File: src/rtl/pc_npc_sequencer.sv
// Fetch-stage PC/nPC sequencer with SPARC-style delayed branching.
// Latency: a taken branch reaches pc_out two edges after br_valid (delay slot first).
// Backpressure: le=0 stalls PC/nPC; one branch is buffered, later ones set br_overrun.
// Optional feature macro PCSEQ_ANNUL_EN adds br_annul and a live squash_out.
module pc_npc_sequencer #(
  parameter int AW     = 9,
  parameter int RST_PC = 0
) (
  input  logic          clk,
  input  logic          reset,
  input  logic          le,
  input  logic          br_valid,
  input  logic          br_taken,
  input  logic [AW-1:0] br_target,
`ifdef PCSEQ_ANNUL_EN
  input  logic          br_annul,
`endif
  output logic [AW-1:0] pc_out,
  output logic [AW-1:0] npc_out,
  output logic          fetch_valid,
  output logic          in_delay_slot,
  output logic          squash_out,
  output logic          pending_br,
  output logic          br_overrun
);

  typedef enum logic [1:0] {S_BOOT, S_RUN, S_STALL} state_t;

  localparam logic [AW-1:0] RST_PC_V = AW'(RST_PC);
  localparam logic [AW-1:0] STEP     = AW'(4);
  localparam logic [AW-1:0] ALIGN    = ~AW'(3);

  state_t        state_q, state_d;
  logic [AW-1:0] pc_q, pc_d, npc_q, npc_d;
  logic          fetch_valid_q, fetch_valid_d;
  logic          in_delay_q, in_delay_d;
  logic          pend_q, pend_d;
  logic          overrun_q, overrun_d;
  logic          pend_taken_q, pend_taken_d;
  logic [AW-1:0] pend_tgt_q, pend_tgt_d;
  logic [AW-1:0] tgt_aligned;
  logic          eff_vld, eff_taken, redirect;
  logic [AW-1:0] eff_tgt;
`ifdef PCSEQ_ANNUL_EN
  logic          squash_q, squash_d;
  logic          pend_annul_q, pend_annul_d;
  logic          eff_annul;
`endif

  // Branch targets are word aligned; low two bits are dropped here.
  assign tgt_aligned = br_target & ALIGN;

  // Next-state logic: boot handshake, stall capture, and advance/redirect.
  always_comb begin
    state_d       = state_q;
    pc_d          = pc_q;
    npc_d         = npc_q;
    fetch_valid_d = fetch_valid_q;
    in_delay_d    = in_delay_q;
    pend_d        = pend_q;
    overrun_d     = overrun_q;
    pend_taken_d  = pend_taken_q;
    pend_tgt_d    = pend_tgt_q;
    eff_vld       = 1'b0;
    eff_taken     = 1'b0;
    eff_tgt       = '0;
    redirect      = 1'b0;
`ifdef PCSEQ_ANNUL_EN
    squash_d      = squash_q;
    pend_annul_d  = pend_annul_q;
    eff_annul     = 1'b0;
`endif
    case (state_q)
      S_BOOT: begin
        // First cycle out of reset: start fetching, branches are ignored.
        state_d       = S_RUN;
        fetch_valid_d = 1'b1;
      end
      default: begin
        state_d = le ? S_RUN : S_STALL;
        if (!le) begin
          if (br_valid) begin
            if (pend_q) begin
              overrun_d = 1'b1;
            end else begin
              pend_d       = 1'b1;
              pend_taken_d = br_taken;
              pend_tgt_d   = tgt_aligned;
`ifdef PCSEQ_ANNUL_EN
              pend_annul_d = br_annul;
`endif
            end
          end
        end else begin
          // A buffered branch has priority; a live one on the same edge is dropped.
          if (pend_q) begin
            eff_vld   = 1'b1;
            eff_taken = pend_taken_q;
            eff_tgt   = pend_tgt_q;
`ifdef PCSEQ_ANNUL_EN
            eff_annul = pend_annul_q;
`endif
            pend_d    = 1'b0;
            if (br_valid) overrun_d = 1'b1;
          end else if (br_valid) begin
            eff_vld   = 1'b1;
            eff_taken = br_taken;
            eff_tgt   = tgt_aligned;
`ifdef PCSEQ_ANNUL_EN
            eff_annul = br_annul;
`endif
          end
          redirect   = eff_vld & eff_taken;
          pc_d       = npc_q;
          npc_d      = redirect ? eff_tgt : npc_q + STEP;
          in_delay_d = redirect;
`ifdef PCSEQ_ANNUL_EN
          // Only an untaken annulling branch kills its delay slot.
          squash_d   = eff_vld & ~eff_taken & eff_annul;
`endif
        end
      end
    endcase
  end

  // State register with synchronous reset.
  always_ff @(posedge clk) begin
    if (reset) begin
      state_q       <= S_BOOT;
      pc_q          <= RST_PC_V;
      npc_q         <= RST_PC_V + STEP;
      fetch_valid_q <= 1'b0;
      in_delay_q    <= 1'b0;
      pend_q        <= 1'b0;
      overrun_q     <= 1'b0;
      pend_taken_q  <= 1'b0;
      pend_tgt_q    <= '0;
`ifdef PCSEQ_ANNUL_EN
      squash_q      <= 1'b0;
      pend_annul_q  <= 1'b0;
`endif
    end else begin
      state_q       <= state_d;
      pc_q          <= pc_d;
      npc_q         <= npc_d;
      fetch_valid_q <= fetch_valid_d;
      in_delay_q    <= in_delay_d;
      pend_q        <= pend_d;
      overrun_q     <= overrun_d;
      pend_taken_q  <= pend_taken_d;
      pend_tgt_q    <= pend_tgt_d;
`ifdef PCSEQ_ANNUL_EN
      squash_q      <= squash_d;
      pend_annul_q  <= pend_annul_d;
`endif
    end
  end

  assign pc_out        = pc_q;
  assign npc_out       = npc_q;
  assign fetch_valid   = fetch_valid_q;
  assign in_delay_slot = in_delay_q;
  assign pending_br    = pend_q;
  assign br_overrun    = overrun_q;
`ifdef PCSEQ_ANNUL_EN
  assign squash_out    = squash_q;
`else
  assign squash_out    = 1'b0;
`endif

endmodule

File: config.mk
export PLATFORM = asap7
export DESIGN_NAME = pc_npc_sequencer
export DESIGN_NICKNAME = d
export VERILOG_FILES = /design/src/rtl/pc_npc_sequencer.sv
export SDC_FILE = /design/constraint.sdc
export NUM_CORES = 1
export LEC_CHECK = 0
export ABC_CLOCK_PERIOD_IN_PS = 380
export BUFFER_PORTS_ARGS = -buffer_cell BUFx2_ASAP7_75t_R
export CAP_MARGIN = 10
export CORE_MARGIN = 1.5
export CORE_UTILIZATION = 55
export CORNER = WC
export CTS_CLUSTER_DIAMETER = 5
export DETAILED_ROUTE_END_ITERATION = 12
export GPL_ROUTABILITY_DRIVEN = 0
export MAX_ROUTING_LAYER = M5
export PLACE_DENSITY = 0.87
export SLEW_MARGIN = 5
export SYNTH_ARGS = -nofsm -noshare
export SYNTH_HDL_FRONTEND = slang
export SYNTH_SLANG_ARGS = --single-unit
File: constraint.sdc
# times in ps, capacitances in fF
create_clock -name clk -period 380 [get_ports clk]
set_clock_uncertainty 5 [all_clocks]
set_input_delay 38 -clock clk [delete_from_list [all_inputs] [get_ports clk]]
set_output_delay 38 -clock clk [all_outputs]
set_load 5 [all_outputs]
File: asap7_excerpts/config.mk
# Excerpt of asap7/config.mk
# A value set with ?= is a default, which the design's own settings replace.
export DONT_USE_CELLS          = *x1p*_ASAP7* *xp*_ASAP7*
export DONT_USE_CELLS          += SDF* ICG*
export IO_PLACER_H             ?= M4
export IO_PLACER_V             ?= M5
export MIN_ROUTING_LAYER       ?= M2
export MIN_CLK_ROUTING_LAYER   ?= M4
export MAX_ROUTING_LAYER       ?= M7
File: asap7_excerpts/tech.lef
# Excerpt of asap7/lef/asap7_tech_1x_201209.lef
LAYER M2
  TYPE ROUTING ;
  DIRECTION HORIZONTAL ;
  WIDTH 0.018 ;
  PITCH 0.045 0.036 ;
END M2
LAYER M3
  TYPE ROUTING ;
  DIRECTION VERTICAL ;
  PITCH 0.036 ;
  WIDTH 0.018 ;
END M3
LAYER M4
  TYPE ROUTING ;
  DIRECTION HORIZONTAL ;
  PITCH 0.048 ;
  WIDTH 0.024 ;
END M4
LAYER M5
  TYPE ROUTING ;
  DIRECTION VERTICAL ;
  PITCH 0.048 ;
  WIDTH 0.024 ;
END M5
LAYER M6
  TYPE ROUTING ;
  DIRECTION HORIZONTAL ;
  PITCH 0.064 ;
  WIDTH 0.032 ;
END M6
LAYER M7
  TYPE ROUTING ;
  DIRECTION VERTICAL ;
  PITCH 0.064 ;
  WIDTH 0.032 ;
  TYPE ROUTING ;
  DIRECTION VERTICAL ;
END M7
# Excerpt of asap7/lef/asap7sc7p5t_28_R_1x_220121a.lef
SITE asap7sc7p5t
  CLASS CORE ;
  SIZE 0.054 BY 0.270 ;
END asap7sc7p5t
File: asap7_excerpts/setRC.tcl
# Excerpt of asap7/setRC.tcl
# Resistance in kohm and capacitance in fF, per um of wire. Final timing uses extracted values instead.
set_layer_rc -layer M2 -resistance 4.62311E-02 -capacitance 1.84542E-01
set_layer_rc -layer M3 -resistance 3.63251E-02 -capacitance 1.53955E-01
set_layer_rc -layer M4 -resistance 2.03083E-02 -capacitance 1.89434E-01
set_layer_rc -layer M5 -resistance 1.93005E-02 -capacitance 1.71593E-01
set_layer_rc -layer M6 -resistance 1.18619E-02 -capacitance 1.76146E-01
set_layer_rc -layer M7 -resistance 1.25311E-02 -capacitance 1.47030E-01
set_wire_rc -signal -resistance 3.23151E-02 -capacitance 1.73323E-01
set_wire_rc -clock -resistance 5.13971E-02 -capacitance 1.44549E-01
File: asap7_excerpts/cells.lib
/* Parts of the Liberty data used for synthesis and timing (excerpt, values as in the source).
   Cells: for some kinds of gate, the type with the most instances after synthesis of the first run.
   It also covers part of the worst setup path after synthesis of the first run. Delay tables are
   given for some arcs of that path. Units and nominal conditions, the same in each file, are given
   once. Everything else is left out. */
/* asap7/lib/NLDM/asap7sc7p5t_INVBUF_RVT_SS_nldm_220122.lib.gz */
library (asap7sc7p5t_INVBUF_RVT_SS_nldm_211120) {
  delay_model : table_lookup;
  capacitive_load_unit (1,ff);
  leakage_power_unit : "1pW";
  time_unit : "1ps";
  voltage_unit : "1V";
  input_threshold_pct_fall : 50;
  input_threshold_pct_rise : 50;
  nom_temperature : 100;
  nom_voltage : 0.63;
  output_threshold_pct_fall : 50;
  output_threshold_pct_rise : 50;
  slew_lower_threshold_pct_fall : 10;
  slew_lower_threshold_pct_rise : 10;
  slew_upper_threshold_pct_fall : 90;
  slew_upper_threshold_pct_rise : 90;
  operating_conditions (PVT_0P63V_100C) {
    process : 1;
    temperature : 100;
    voltage : 0.63;
  }
  lu_table_template (delay_template_7x7_x1) {
    variable_1 : input_net_transition;
    variable_2 : total_output_net_capacitance;
  }
  cell (BUFx2_ASAP7_75t_R) {
    area : 0.0729;
    leakage_power () {
      value : 1885.9;
    }
    pin (Y) {
      direction : output;
      function : "A";
    }
    pin (A) {
      direction : input;
      capacitance : 0.5065;
    }
  }
  cell (BUFx6f_ASAP7_75t_R) {
    area : 0.1458;
    pin (Y) {
      direction : output;
      function : "A";
      timing () {
        related_pin : "A";
        timing_sense : positive_unate;
        timing_type : combinational;
        cell_rise (delay_template_7x7_x1) {
          index_1 ("5, 10, 20, 40, 80, 160, 320");
          index_2 ("2.88, 5.76, 11.52, 23.04, 46.08, 92.16, 184.32");
          values ( \
            "20.5335, 24.3213, 31.0418, 43.7513, 68.6791, 118.332, 217.476", \
            "22.4354, 26.2877, 32.9521, 45.683, 70.6435, 120.283, 219.439", \
            "26.0903, 29.8465, 36.5101, 49.2132, 74.2049, 123.891, 223.056", \
            "32.6793, 36.4116, 43.1712, 55.8653, 80.8319, 130.511, 229.672", \
            "41.9632, 45.89, 52.7456, 65.4894, 90.5078, 140.126, 239.295", \
            "55.0518, 59.2984, 66.3618, 79.146, 104.113, 153.693, 252.871", \
            "72.2747, 77.3622, 84.9622, 97.9026, 122.668, 172.183, 271.924" \
          );
        }
      }
    }
    pin (A) {
      direction : input;
      capacitance : 1.11924;
    }
  }
  cell (INVx1_ASAP7_75t_R) {
    area : 0.04374;
    leakage_power () {
      value : 707.158;
    }
    pin (Y) {
      direction : output;
      function : "!A";
    }
    pin (A) {
      direction : input;
      capacitance : 0.578766;
    }
  }
}
/* asap7/lib/NLDM/asap7sc7p5t_OA_RVT_SS_nldm_211120.lib.gz */
library (asap7sc7p5t_OA_RVT_SS_nldm_211120) {
  cell (OA211x2_ASAP7_75t_R) {
    area : 0.11664;
    leakage_power () {
      value : 2244.72;
    }
    pin (Y) {
      direction : output;
      function : "(A1 * B * C) + (A2 * B * C)";
    }
    pin (A1) {
      direction : input;
      capacitance : 0.452518;
    }
    pin (A2) {
      direction : input;
      capacitance : 0.481403;
    }
    pin (B) {
      direction : input;
      capacitance : 0.364942;
    }
    pin (C) {
      direction : input;
      capacitance : 0.375156;
    }
  }
}
/* asap7/lib/NLDM/asap7sc7p5t_SEQ_RVT_SS_nldm_220123.lib */
library (asap7sc7p5t_SEQ_RVT_SS_nldm_220123) {
  lu_table_template (delay_template_7x7) {
    variable_1 : input_net_transition;
    variable_2 : total_output_net_capacitance;
  }
  cell (DFFHQNx1_ASAP7_75t_R) {
    area : 0.2916;
    leakage_power () {
      value : 3148.24;
    }
    pin (QN) {
      direction : output;
      function : "IQN";
      timing () {
        related_pin : "CLK";
        timing_sense : non_unate;
        timing_type : rising_edge;
        cell_rise (delay_template_7x7) {
          index_1 ("5, 10, 20, 40, 80, 160, 320");
          index_2 ("0.72, 1.44, 2.88, 5.76, 11.52, 23.04, 46.08");
          values ( \
            "68.8935, 76.5347, 89.0468, 110.158, 148.157, 222.098, 369.315", \
            "70.7005, 78.3365, 90.8545, 111.962, 149.964, 223.905, 371.122", \
            "74.3807, 82.0118, 94.5251, 115.641, 153.635, 227.579, 374.803", \
            "81.1795, 88.81, 101.323, 122.435, 160.434, 234.392, 381.591", \
            "91.51, 99.1698, 111.686, 132.8, 170.79, 244.732, 391.961", \
            "106.218, 113.873, 126.389, 147.51, 185.513, 259.439, 406.666", \
            "126.752, 134.408, 146.944, 168.06, 206.058, 280.033, 427.459" \
          );
        }
      }
    }
    pin (CLK) {
      direction : input;
      capacitance : 0.446638;
    }
    pin (D) {
      direction : input;
      capacitance : 0.524726;
    }
    ff (IQN,IQNN) {
      clocked_on : "CLK";
      next_state : "!D";
    }
  }
}
/* asap7/lib/NLDM/asap7sc7p5t_SIMPLE_RVT_SS_nldm_211120.lib.gz */
library (asap7sc7p5t_SIMPLE_RVT_SS_nldm_211120) {
  lu_table_template (delay_template_7x7_x1) {
    variable_1 : input_net_transition;
    variable_2 : total_output_net_capacitance;
  }
  cell (NAND2x1_ASAP7_75t_R) {
    area : 0.08748;
    pin (Y) {
      direction : output;
      function : "(!A) + (!B)";
      timing () {
        related_pin : "B";
        timing_sense : negative_unate;
        timing_type : combinational;
        cell_rise (delay_template_7x7_x1) {
          index_1 ("5, 10, 20, 40, 80, 160, 320");
          index_2 ("0.72, 1.44, 2.88, 5.76, 11.52, 23.04, 46.08");
          values ( \
            "12.3744, 17.2705, 26.6898, 45.2205, 82.0822, 155.694, 302.851", \
            "13.9611, 18.9133, 28.3629, 46.9443, 83.8282, 157.491, 304.64", \
            "17.548, 22.3197, 31.8669, 50.5575, 87.4359, 161.049, 308.168", \
            "23.1055, 29.3877, 39.2225, 57.8283, 94.6082, 168.332, 315.63", \
            "30.7731, 39.3122, 52.6255, 72.7843, 109.539, 182.741, 330.503", \
            "41.2719, 53.0757, 71.5333, 99.1841, 140.36, 213.306, 360.3", \
            "56.4957, 71.9807, 96.7436, 134.789, 192.036, 275.345, 422.132" \
          );
        }
      }
    }
    pin (A) {
      direction : input;
      capacitance : 0.924899;
    }
    pin (B) {
      direction : input;
      capacitance : 0.924444;
    }
  }
}
* Cells and area after synthesis of the first run, for the excerpt's cell types
Instances and area:
- DFFHQNx1 | count 28, total area 8.165 um^2
- BUFx2 | count 21, total area 1.531 um^2
- INVx1 | count 20, total area 0.875 um^2
- OA211x2 | count 18, total area 2.100 um^2
- NAND2x1 | count 15, total area 1.312 um^2
- BUFx6f | count 9, total area 1.312 um^2
- other types (21) | count 72, total area 7.932 um^2
- total | count 183, total area 23.226 um^2

* Worst setup path after synthesis of the first run, arc by arc
Ideal clock, no wire load.
Start of the path: path type register -> register, clock arrival at the launching flip-flop 0.0 ps
Arcs:
- DFFHQNx1 | timing arc CLK to QN, edges rise to rise, slew at the input 0.0 ps, fanout 1, output load 2.18 fF, arc delay 81.1 ps, arrival at the output 81.1 ps
- BUFx12f | timing arc A to Y, edges rise to rise, slew at the input 49.2 ps, fanout 7, output load 8.11 fF, arc delay 36.7 ps, arrival at the output 117.8 ps
- INVx5 | timing arc A to Y, edges rise to fall, slew at the input 18.1 ps, fanout 5, output load 7.58 fF, arc delay 16.6 ps, arrival at the output 134.4 ps
- OR4x1 | timing arc A to Y, edges fall to fall, slew at the input 19.1 ps, fanout 1, output load 1.12 fF, arc delay 55.7 ps, arrival at the output 190.1 ps
- BUFx6f | timing arc A to Y, edges fall to fall, slew at the input 26.6 ps, fanout 7, output load 7.72 fF, arc delay 36.4 ps, arrival at the output 226.5 ps
- BUFx12f | timing arc A to Y, edges fall to fall, slew at the input 20.4 ps, fanout 10, output load 5.70 fF, arc delay 29.2 ps, arrival at the output 255.7 ps
- NAND2x1 | timing arc B to Y, edges fall to rise, slew at the input 12.8 ps, fanout 1, output load 0.36 fF, arc delay 12.5 ps, arrival at the output 268.2 ps
- OA211x2 | timing arc B to Y, edges rise to rise, slew at the input 29.3 ps, fanout 1, output load 1.12 fF, arc delay 43.9 ps, arrival at the output 312.0 ps
- BUFx6f | timing arc A to Y, edges rise to rise, slew at the input 20.4 ps, fanout 1, output load 0.52 fF, arc delay 23.1 ps, arrival at the output 335.2 ps
End of the path: arrival 335.2 ps, required time 348.2 ps, setup slack 13.0 ps

==> results of run 1 <==
==> worst max path at each step <==
stage	slack, ps	end	startpoint	depth (start not counted)
4_1_cts	19	npc_out[3]$_SDFFE_PP0P_	pending_br$_SDFFE_PP0P_	5
6_report	13	pend_tgt_q[3]$_SDFFE_PP0P_	pending_br$_SDFFE_PP0P_	6
3_3_place_gp	27	pend_taken_q$_SDFFE_PP0P_	pending_br$_SDFFE_PP0P_	6
5_1_grt	7	npc_out[3]$_SDFFE_PP0P_	pending_br$_SDFFE_PP0P_	5
3_5_place_dp	28	pend_taken_q$_SDFFE_PP0P_	pending_br$_SDFFE_PP0P_	6
2_1_floorplan	13	pend_taken_q$_SDFFE_PP0P_	pending_br$_SDFFE_PP0P_	8
==> state kept, by name (all words and copies together) (netlist names) <==
| register | count |
|---|---|
| pending_br | 1 |
| state_q | 2 |
| npc_out | 7 |
| in_delay_slot | 1 |
| pend_tgt_q | 7 |
| pc_out | 7 |
| fetch_valid | 1 |
| br_overrun | 1 |
| pend_taken_q | 1 |
==> routing by layer <==
layer / global-route usage (%) / share of wire (%) / vias up
M6: - / 0 / 0
M1: - / - / 636
M3: 10.7 / 48 / 91
M4: 1.82 / 7.2 / 27
M7: - / 0 / -
M5: 2.22 / 5.7 / 0
M2: 12.3 / 38 / 814
==> kinds of logic after synthesis <==
logic type	count (synthesis)	share of synthesized area, %
compound gates	46	22.5
buf+inv	57	21.0
flops	28	35.2
other cells	1	0.188
simple gates	51	21.2
==> power breakdown <==
group / internal, uW / switching (uW)
clock: 10.1 / 20.1
combinational: 15.7 / 20.8
sequential: 74.2 / 2.54
total: 100 / 43.4
==> final cells by class <==
| cell class | count | area [um2] | share of cell area (%) |
|---|---|---|---|
| Multi-Input combinational cell | 97 | 10.1 | 41.5 |
| Clock buffer | 4 | 0.335 | 1.37 |
| Inverter | 21 | 0.977 | 3.99 |
| Tap cell | 46 | 1.34 | 5.48 |
| Timing Repair Buffer | 45 | 3.30 | 13.5 |
| Tie cell | 5 | 0.219 | 0.893 |
| Sequential cell | 28 | 8.16 | 33.4 |
==> per-stage QoR <==
step,total power [uW],worst slack (ps)
6_report,144,13.2
5_1_grt,148,7.21
4_1_cts,144,18.8
3_5_place_dp,115,28.4
3_3_place_gp,114,27.5
2_1_floorplan,115,13.0
==> cell usage after synthesis (2+ instances only) <==
cell,instances
OA211x2,18
OAI21x1,5
AO32x1,6
NOR2x2,2
AND3x1,4
AOI21x1,2
BUFx12f,3
DFFHQNx1,28
NAND2x1,15
OA21x2,4
INVx1,20
OR3x1,10
BUFx2,21
OR2x2,3
AO21x1,7
BUFx3,3
OR4x1,8
BUFx6f,9
OA22x2,4
NOR2x1,2
AND2x2,3
==> cells in the final DEF (no fill, tap or decap), drive strengths merged, types with 3 or more instances in the layout <==
master | Yosys | routed
NAND2 | 15 | 15
OA22 | 4 | 4
OA211 | 18 | 18
OR4 | 8 | 8
AND3 | 5 | 5
TIELO | 1 | 5
OAI21 | 5 | 5
INV | 21 | 21
OR2 | 3 | 3
NOR2 | 4 | 4
DFFHQN | 28 | 28
BUF | 36 | 49
OA21 | 4 | 4
AO32 | 6 | 6
AND2 | 3 | 3
OR3 | 10 | 10
AO21 | 7 | 7
==> worst min-delay path, cell delays in order <==
cell    delay, ps
BUFx2          23
BUFx2          34
OA21x2         37
==> flow_summary.json, run 1 <==
{
  "max_slew_margin_pct": 61.9,
  "overflow": 0,
  "worstSetupPathType": "register to register",
  "die_y_um": 9.50,
  "synth-seq-cells": 28,
  "n_fill_cell": 236,
  "ctsRootBufferMaster": "BUFx2",
  "vias_per_cell": 6.37,
  "synth_cell_type_count": 27,
  "final_layout_size_suffix_gt1_share_pct": 42.5,
  "hold_path.class": "input pin to register",
  "finalSetupViolCount": 0,
  "cts.clk_slew.worst_paths_ps": 71,
  "max_freq_mhz": 2730,
  "ys_async_sr_fraction_pct": 0,
  "syn_inst": 183,
  "clkLatencyLatePin_ps": 77,
  "r2r_cells": 6,
  "die_area_um2": 90.2,
  "tightest_slew_ps": 122,
  "cp_top_family": "buffers and inverters",
  "fin_nets": 215,
  "cts_setup_buffers": 0,
  "synth_top_area_share_pct": 35.2,
  "setup.reg_to_reg.worst_slack_ps": 13,
  "rsz0062_at_grt": "no",
  "grt_pass1_vias": 1449,
  "hold_start": "le",
  "drtIter0Drc": 46,
  "cap_violations": 0,
  "min_period_over_period_pct": 96.5,
  "dp_cells": 231,
  "worstHoldPathCells": 3,
  "rows": 23,
  "cts_resized": 0,
  "cts_sinks": 28,
  "max_stage_delay_ps": 96,
  "critical_path.cell_chain": "BUFx2 -> INVx5 -> OR4x1 -> BUFx3 -> NAND2x1 -> OA211x2",
  "drv_slew": 0,
  "die_w_um": 9.50,
  "p_leak_uw": 0.288,
  "timing.rr.end": "pend_tgt_q[3]$_SDFFE_PP0P_",
  "syn2layout_area_growth_pct": 5.40,
  "crit_buf_inv": 3,
  "slowest_stage": "DFFHQNx1",
  "final_antenna_net_count": 0,
  "hold_viol_final": 0,
  "clock_path_buffers": 2,
  "layoutNonFillerInstCount": 246,
  "worst-path-max-fanout": 16,
  "route.m4.wl_um": 29,
  "avgRoutedWirePerCell_um": 1.65,
  "m3_length_um": 196,
  "cp-end-kind": "register",
  "ys_warn_count": 1,
  "wirelength_um": 405,
  "synth_flop_cell": "DFFHQNx1",
  "route.vias.total": 1568,
  "diodes": 0,
  "drc": 0,
  "worst_setup_path_start_kind": "register",
  "io_buffers": 29,
  "grt_usage_pct": 7.21,
  "r2r-start": "pending_br$_SDFFE_PP0P_",
  "crit_required_ps": 438,
  "drt-pass1-iter-count": 2,
  "cp_data_arrival_time_ps": 425,
  "post_synth_main_area_contributors": "DFFHQNx1 (35%), OA211x2 (9.0%), BUFx2 (6.6%)",
  "ir_drop_v": 0.00218,
  "timing.hold.ws_ps": 17.8,
  "grt_max_degree": 28,
  "yosysSeqAreaShare_pct": 35.2,
  "status": "finished clean",
  "pin_count": 37,
  "core_area_um2": 40.2,
  "powerDensity_nw_per_um2": 5870,
  "cts.hold.buffers_added": 11,
  "yosysTopAreaCell": "DFFHQNx1",
  "final_util_pct": 60.8,
  "period_minus_slack_ps": 367,
  "dpl_cell_area_um2": 23.3,
  "fin_area_um2": 24.5,
  "syn_area_per_cell_um2": 0.127,
  "syn-cell-area_um2": 23.2,
  "min_to": "state_q[0]$_SDFF_PP0_",
  "place_hpwl_um": 295,
  "setup_tns_ps": 0,
  "wl_m2_um": 155,
  "cts_tree": "done",
  "grt_first_pass_wirelength_um": 652,
  "cts-htree-levels": 1,
  "numCtsBuffers": 3,
  "start_util_pct": 57.7
}
Note: power is estimated with default switching activity, not from simulation.
==> run 2, diff against run 1 <==
==> constraint.sdc (replaced) <==
# times in ps, capacitances in fF
create_clock -name clk -period 380 [get_ports clk]
set_clock_uncertainty 5 [all_clocks]
set_input_delay 76 -clock clk [delete_from_list [all_inputs] [get_ports clk]]
set_output_delay 76 -clock clk [all_outputs]
set_load 5 [all_outputs]
==> run 2 against run 1 <==
Die area unchanged. Wire length down 2.7%. Setup slack better by 0.45 ps. Sequential share of layout area up 0.65 points. Critical path type unchanged. Worst hold slack worse by 7.5 ps. Clock power down 6%.
==> flow_summary.json, run 2 (synthesis gave the netlist of run 1 again) <==
{
  "pin_count": 37,
  "dpl_cell_area_um2": 23.5,
  "grt_first_pass_wirelength_um": 652,
  "worstSetupPathType": "register to register",
  "crit_end": "npc_out[2]$_SDFFE_PP1P_",
  "ir_drop_v": 0.00221,
  "vias_per_cell": 6.50,
  "cts-htree-levels": 1,
  "min_period_over_period_pct": 96.4,
  "hold_path.class": "input pin to register",
  "p_clk_share_pct": 20.1,
  "avgRoutedWirePerCell_um": 1.65,
  "drt-pass1-iter-count": 3,
  "cts.clk_slew.worst_paths_ps": 77,
  "worst-path-max-fanout": 13,
  "setup_ws_ps": 13.7,
  "cp_data_arrival_time_ps": 445,
  "diodes": 0,
  "fin_area_um2": 24.1,
  "setup.reg_to_reg.worst_slack_ps": 14,
  "setup_tns_ps": 0,
  "cts.hold.buffers_added": 0,
  "drv_slew": 0,
  "drc": 0,
  "syn2layout_area_growth_pct": 3.58,
  "core_area_um2": 40.2,
  "worst_setup_path_start_kind": "register",
  "pwr-share-comb_pct": 25.6,
  "timing.hold.ws_ps": 10.3,
  "rows": 23,
  "grt_usage_pct": 7.21,
  "clkLatencyLatePin_ps": 78,
  "route.vias.total": 1554,
  "final_common_cell": "BUFx2",
  "fin_nets": 208,
  "max_freq_mhz": 2730,
  "final_cell_mix": "BUFx2 (37), DFFHQNx1 (27), INVx1 (19)",
  "hold_viol_final": 0,
  "grt_max_degree": 20,
  "intPower_uw": 97.3,
  "die_y_um": 9.50,
  "final_layout_size_suffix_gt1_share_pct": 41.5,
  "r2r-start": "pending_br$_SDFFE_PP0P_",
  "drtIter0Drc": 53,
  "wl_m2_um": 146,
  "cts_tree": "done",
  "overflow": 0,
  "cap_violations": 0,
  "place_hpwl_um": 302,
  "final_util_pct": 59.8,
  "start_util_pct": 57.7,
  "p_switching_uw": 44.2,
  "cts_sinks": 28,
  "finalSetupViolCount": 0,
  "route.m4.wl_um": 30,
  "swShare_pct": 31.2,
  "rsz0062_at_grt": "no",
  "clock_path_buffers": 2,
  "crit_start": "pending_br$_SDFFE_PP0P_",
  "timing.rr.end": "npc_out[2]$_SDFFE_PP1P_",
  "cp-end-kind": "register",
  "die_w_um": 9.50,
  "io_buffers": 29,
  "powerDensity_nw_per_um2": 5890,
  "die_area_um2": 90.2,
  "crit_required_ps": 459,
  "max_slew_margin_pct": 70.6,
  "seqPwrFrac_pct": 54.2,
  "final_antenna_net_count": 0,
  "tightest_slew_ps": 94.0,
  "m3_length_um": 198,
  "r2r_cells": 5,
  "wirelength_um": 394,
  "status": "finished clean",
  "period_minus_slack_ps": 366,
  "ctsRootBufferMaster": "BUFx2",
  "numCtsBuffers": 3,
  "grt_pass1_vias": 1480,
  "pre_cts_slack_ps": 16.1,
  "p_leak_uw": 0.287
}
-- run 2: metrics by stage --
stage	total power, uW	instances
4_1_cts	142	238
3_3_place_gp	115	233
6_report	142	239
5_1_grt	146	239
2_1_floorplan	115	187
3_5_place_dp	115	233
-- run 2: worst min-delay path by stage --
stage	start	to	slack (ps)	depth (start not counted)
2_1_floorplan	reset	npc_out[2]$_SDFFE_PP1P_	80	1
3_3_place_gp	fetch_valid$_SDFFE_PP0P_	fetch_valid$_SDFFE_PP0P_	96	2
3_5_place_dp	fetch_valid$_SDFFE_PP0P_	fetch_valid$_SDFFE_PP0P_	96	2
4_1_cts	reset	npc_out[2]$_SDFFE_PP1P_	9	2
5_1_grt	reset	npc_out[2]$_SDFFE_PP1P_	6	2
6_report	reset	npc_out[2]$_SDFFE_PP1P_	10	2
-- run 2: metal layers --
metal  share of wire, %  track usage (%)  up-vias
M7                    0                -        -
M1                    -                -      622
M6                    0                -        0
M2                   37             12.0      820
M3                   50             11.2       86
M5                  5.1             1.89        0
M4                  7.6             1.78       26
-- run 2: final cells by class --
| class | count | area, um2 |
|---|---|---|
| clock buffer | 3 | 0.219 |
| clock inverter | 1 | 0.0729 |
| fill | 245 | 16.2 |
| inverter | 21 | 0.991 |
| multi-input combinational | 97 | 10.1 |
| sequential | 28 | 8.18 |
| tap | 46 | 1.34 |
| tie | 5 | 0.219 |
| timing repair buffer | 38 | 2.89 |
-- run 2: repair_timing --
action                                 4_1_cts  5_1_grt
setup endpoints to repair                    2        2
gates resized for setup                      1        2
setup buffers                                1        1
endpoints found under the hold margin        0        0
-- run 2: worst max-delay path, stage by stage (launching register included) --
cell      delay [ps]
DFFHQNx2         133
BUFx6f            43
NOR2x2            33
NOR2x2            57
OR4x1             66
AO21x1            34
-- run 2: power by group through the flow --
stage	registers [uW]	clock network, uW	logic, uW
global route	77.2	30.5	38.3
CTS	77.1	29.1	35.8
detailed placement	79.8	0	35.4
floorplan	79.3	0	35.8
finish	76.9	28.5	36.3
global placement	79.7	0	35.1
==> run 3, diff against run 2 <==
CORE_UTILIZATION = 41   (was 55)
PLACE_DENSITY = 0.7   (was 0.87)
==> run 3 against run 2 <==
First-iteration DRC count fell by 40%. Combinational power rose by 1%. Sequential share of layout area fell by 0.39 points. Utilization fell by 15 points. Largest cell class unchanged. Critical path depth fell by 3. Via count fell by 1.7%. Largest power group unchanged.
==> flow_summary.json, run 3 (synthesis gave the netlist of run 1 again) <==
{
  "route.m4.wl_um": 25,
  "slowest_stage": "DFFHQNx1",
  "drc": 0,
  "r2r-start": "pending_br$_SDFFE_PP0P_",
  "max_freq_mhz": 2750,
  "diodes": 0,
  "seqPwrFrac_pct": 54.0,
  "max_stage_delay_ps": 107,
  "tightest_slew_ps": 95.6,
  "fin_area_um2": 24.3,
  "hold_viol_final": 0,
  "setup_ws_ps": 16.4,
  "fin_nets": 207,
  "dr.max_layer_used": "M5",
  "worst-path-max-fanout": 4,
  "route.vias.total": 1528,
  "dpl_cell_area_um2": 23.8,
  "r2r_cells": 6,
  "min_period_over_period_pct": 95.7,
  "intPower_uw": 97.3,
  "cts-htree-levels": 1,
  "io_buffers": 29,
  "wirelength_um": 406,
  "finalSetupViolCount": 0,
  "pin_count": 37,
  "crit_required_ps": 299,
  "worstHoldPathCells": 2,
  "grt_first_pass_wirelength_um": 659,
  "min_to": "npc_out[2]$_SDFFE_PP1P_",
  "final_cell_mix": "BUFx2 (34), DFFHQNx1 (28), INVx1 (19)",
  "pwr-share-comb_pct": 26.0,
  "start_util_pct": 42.4,
  "p_switching_uw": 44.1,
  "core_area_um2": 54.7,
  "clock_path_buffers": 2,
  "layoutNonFillerInstCount": 246,
  "cts.clk_slew.worst_paths_ps": 77,
  "final_antenna_net_count": 0,
  "grt_pass1_vias": 1416,
  "dp_cells": 240,
  "powerDensity_nw_per_um2": 5830,
  "cp_top_family": "flip-flops",
  "final_layout_size_suffix_gt1_share_pct": 40.6,
  "die_y_um": 10.5,
  "crit_buf_inv": 2,
  "final_common_cell": "BUFx2",
  "syn2layout_area_growth_pct": 4.58,
  "p_clk_share_pct": 20.0,
  "overflow": 0,
  "ir_drop_v": 0.00130,
  "setup.reg_to_reg.worst_slack_ps": 19,
  "status": "finished clean",
  "cap_violations": 0,
  "die_w_um": 10.5,
  "setup_tns_ps": 0,
  "cts.hold.buffers_added": 0,
  "drt-pass1-iter-count": 4,
  "timing.rr.end": "npc_out[8]$_SDFFE_PP0P_",
  "ctsRootBufferMaster": "BUFx2",
  "worst_setup_path_start_kind": "register",
  "drtIter0Drc": 32,
  "numCtsBuffers": 3,
  "p_leak_uw": 0.288,
  "worstSetupPathType": "register to output port",
  "cts_tree": "done",
  "hold_start": "reset",
  "die_area_um2": 111,
  "vias_per_cell": 6.21,
  "cp_data_arrival_time_ps": 283,
  "grt_max_degree": 21,
  "wl_m2_um": 174,
  "cp-end-kind": "output port",
  "m3_length_um": 175,
  "hold_path.class": "input pin to register",
  "clkLatencyLatePin_ps": 80,
  "grt_usage_pct": 5.96,
  "max_slew_margin_pct": 70.1,
  "swShare_pct": 31.1,
  "rsz0062_at_grt": "no",
  "n_fill_cell": 316,
  "period_minus_slack_ps": 364,
  "cts_sinks": 28,
  "rows": 27,
  "avgRoutedWirePerCell_um": 1.65,
  "place_hpwl_um": 307,
  "drv_slew": 0,
  "pre_cts_slack_ps": 39.7,
  "critical_path.cell_chain": "INVx1 -> BUFx2"
}
-- run 3: area by class of cell --
class	instances	area (um2)	share of cell area (%)
clock inverter	1	0.0729	0.300
multi-input combinational	97	10.1	41.8
timing repair buffer	37	2.90	11.9
clock buffer	3	0.219	0.900
inverter	21	0.991	4.08
tap	54	1.57	6.48
sequential	28	8.16	33.6
tie	5	0.219	0.900
-- run 3: worst max path at each step --
stage | slack [ps] | startpoint | end | cells past startpoint
after global routing | 4 | npc_out[3]$_SDFFE_PP0P_ | npc_out[3] | 2
after CTS | 3 | npc_out[2]$_SDFFE_PP1P_ | npc_out[2] | 3
after detailed placement | 40 | pending_br$_SDFFE_PP0P_ | npc_out[3]$_SDFFE_PP0P_ | 5
after global placement | 43 | br_valid | npc_out[3]$_SDFFE_PP0P_ | 5
after floorplan | 13 | pending_br$_SDFFE_PP0P_ | pend_taken_q$_SDFFE_PP0P_ | 8
final | 16 | npc_out[3]$_SDFFE_PP0P_ | npc_out[3] | 2
-- run 3: per-layer routing --
metal | vias up | global-route usage, %
M1 | 620 | -
M3 | 74 | 7.84
M2 | 810 | 10.7
M4 | 24 | 1.13
M7 | - | -
M6 | 0 | -
M5 | 0 | 2.91
-- run 3: worst reg2reg max path, delay by kind of cell (launching register included) --
kind	cells	stage delay (ps)
AOI/OAI and AO/OA	3	115
DFF	1	95
buffers and inverters	2	85
and+or+nand+nor	1	44
-- run 3: what timing repair did --
item	CTS	global route
endpoints found under the setup margin	1	2
setup buffers	1	1
gates resized for setup	1	2
-- run 3: stage by stage --
step | hold WS [ps] | total power (uW) | util, %
4_1_cts | 7.53 | 142 | 44.2
3_3_place_gp | 96.4 | 115 | 43.5
5_1_grt | 1.33 | 147 | 44.4
3_5_place_dp | 96.1 | 115 | 43.5
2_1_floorplan | 79.8 | 115 | -
6_report | 9.42 | 142 | 44.4
-- run 3: power by group through the flow --
| stage | Sequential (uW) | Combinational (uW) | Clock, uW |
|---|---|---|---|
| detailed placement | 79.3 | 36.2 | 0 |
| CTS | 76.5 | 36.7 | 29.1 |
| finish | 76.5 | 36.8 | 28.3 |
| floorplan | 79.3 | 35.8 | 0 |
| global route | 76.8 | 38.8 | 31.2 |
| global placement | 79.3 | 36.0 | 0 |
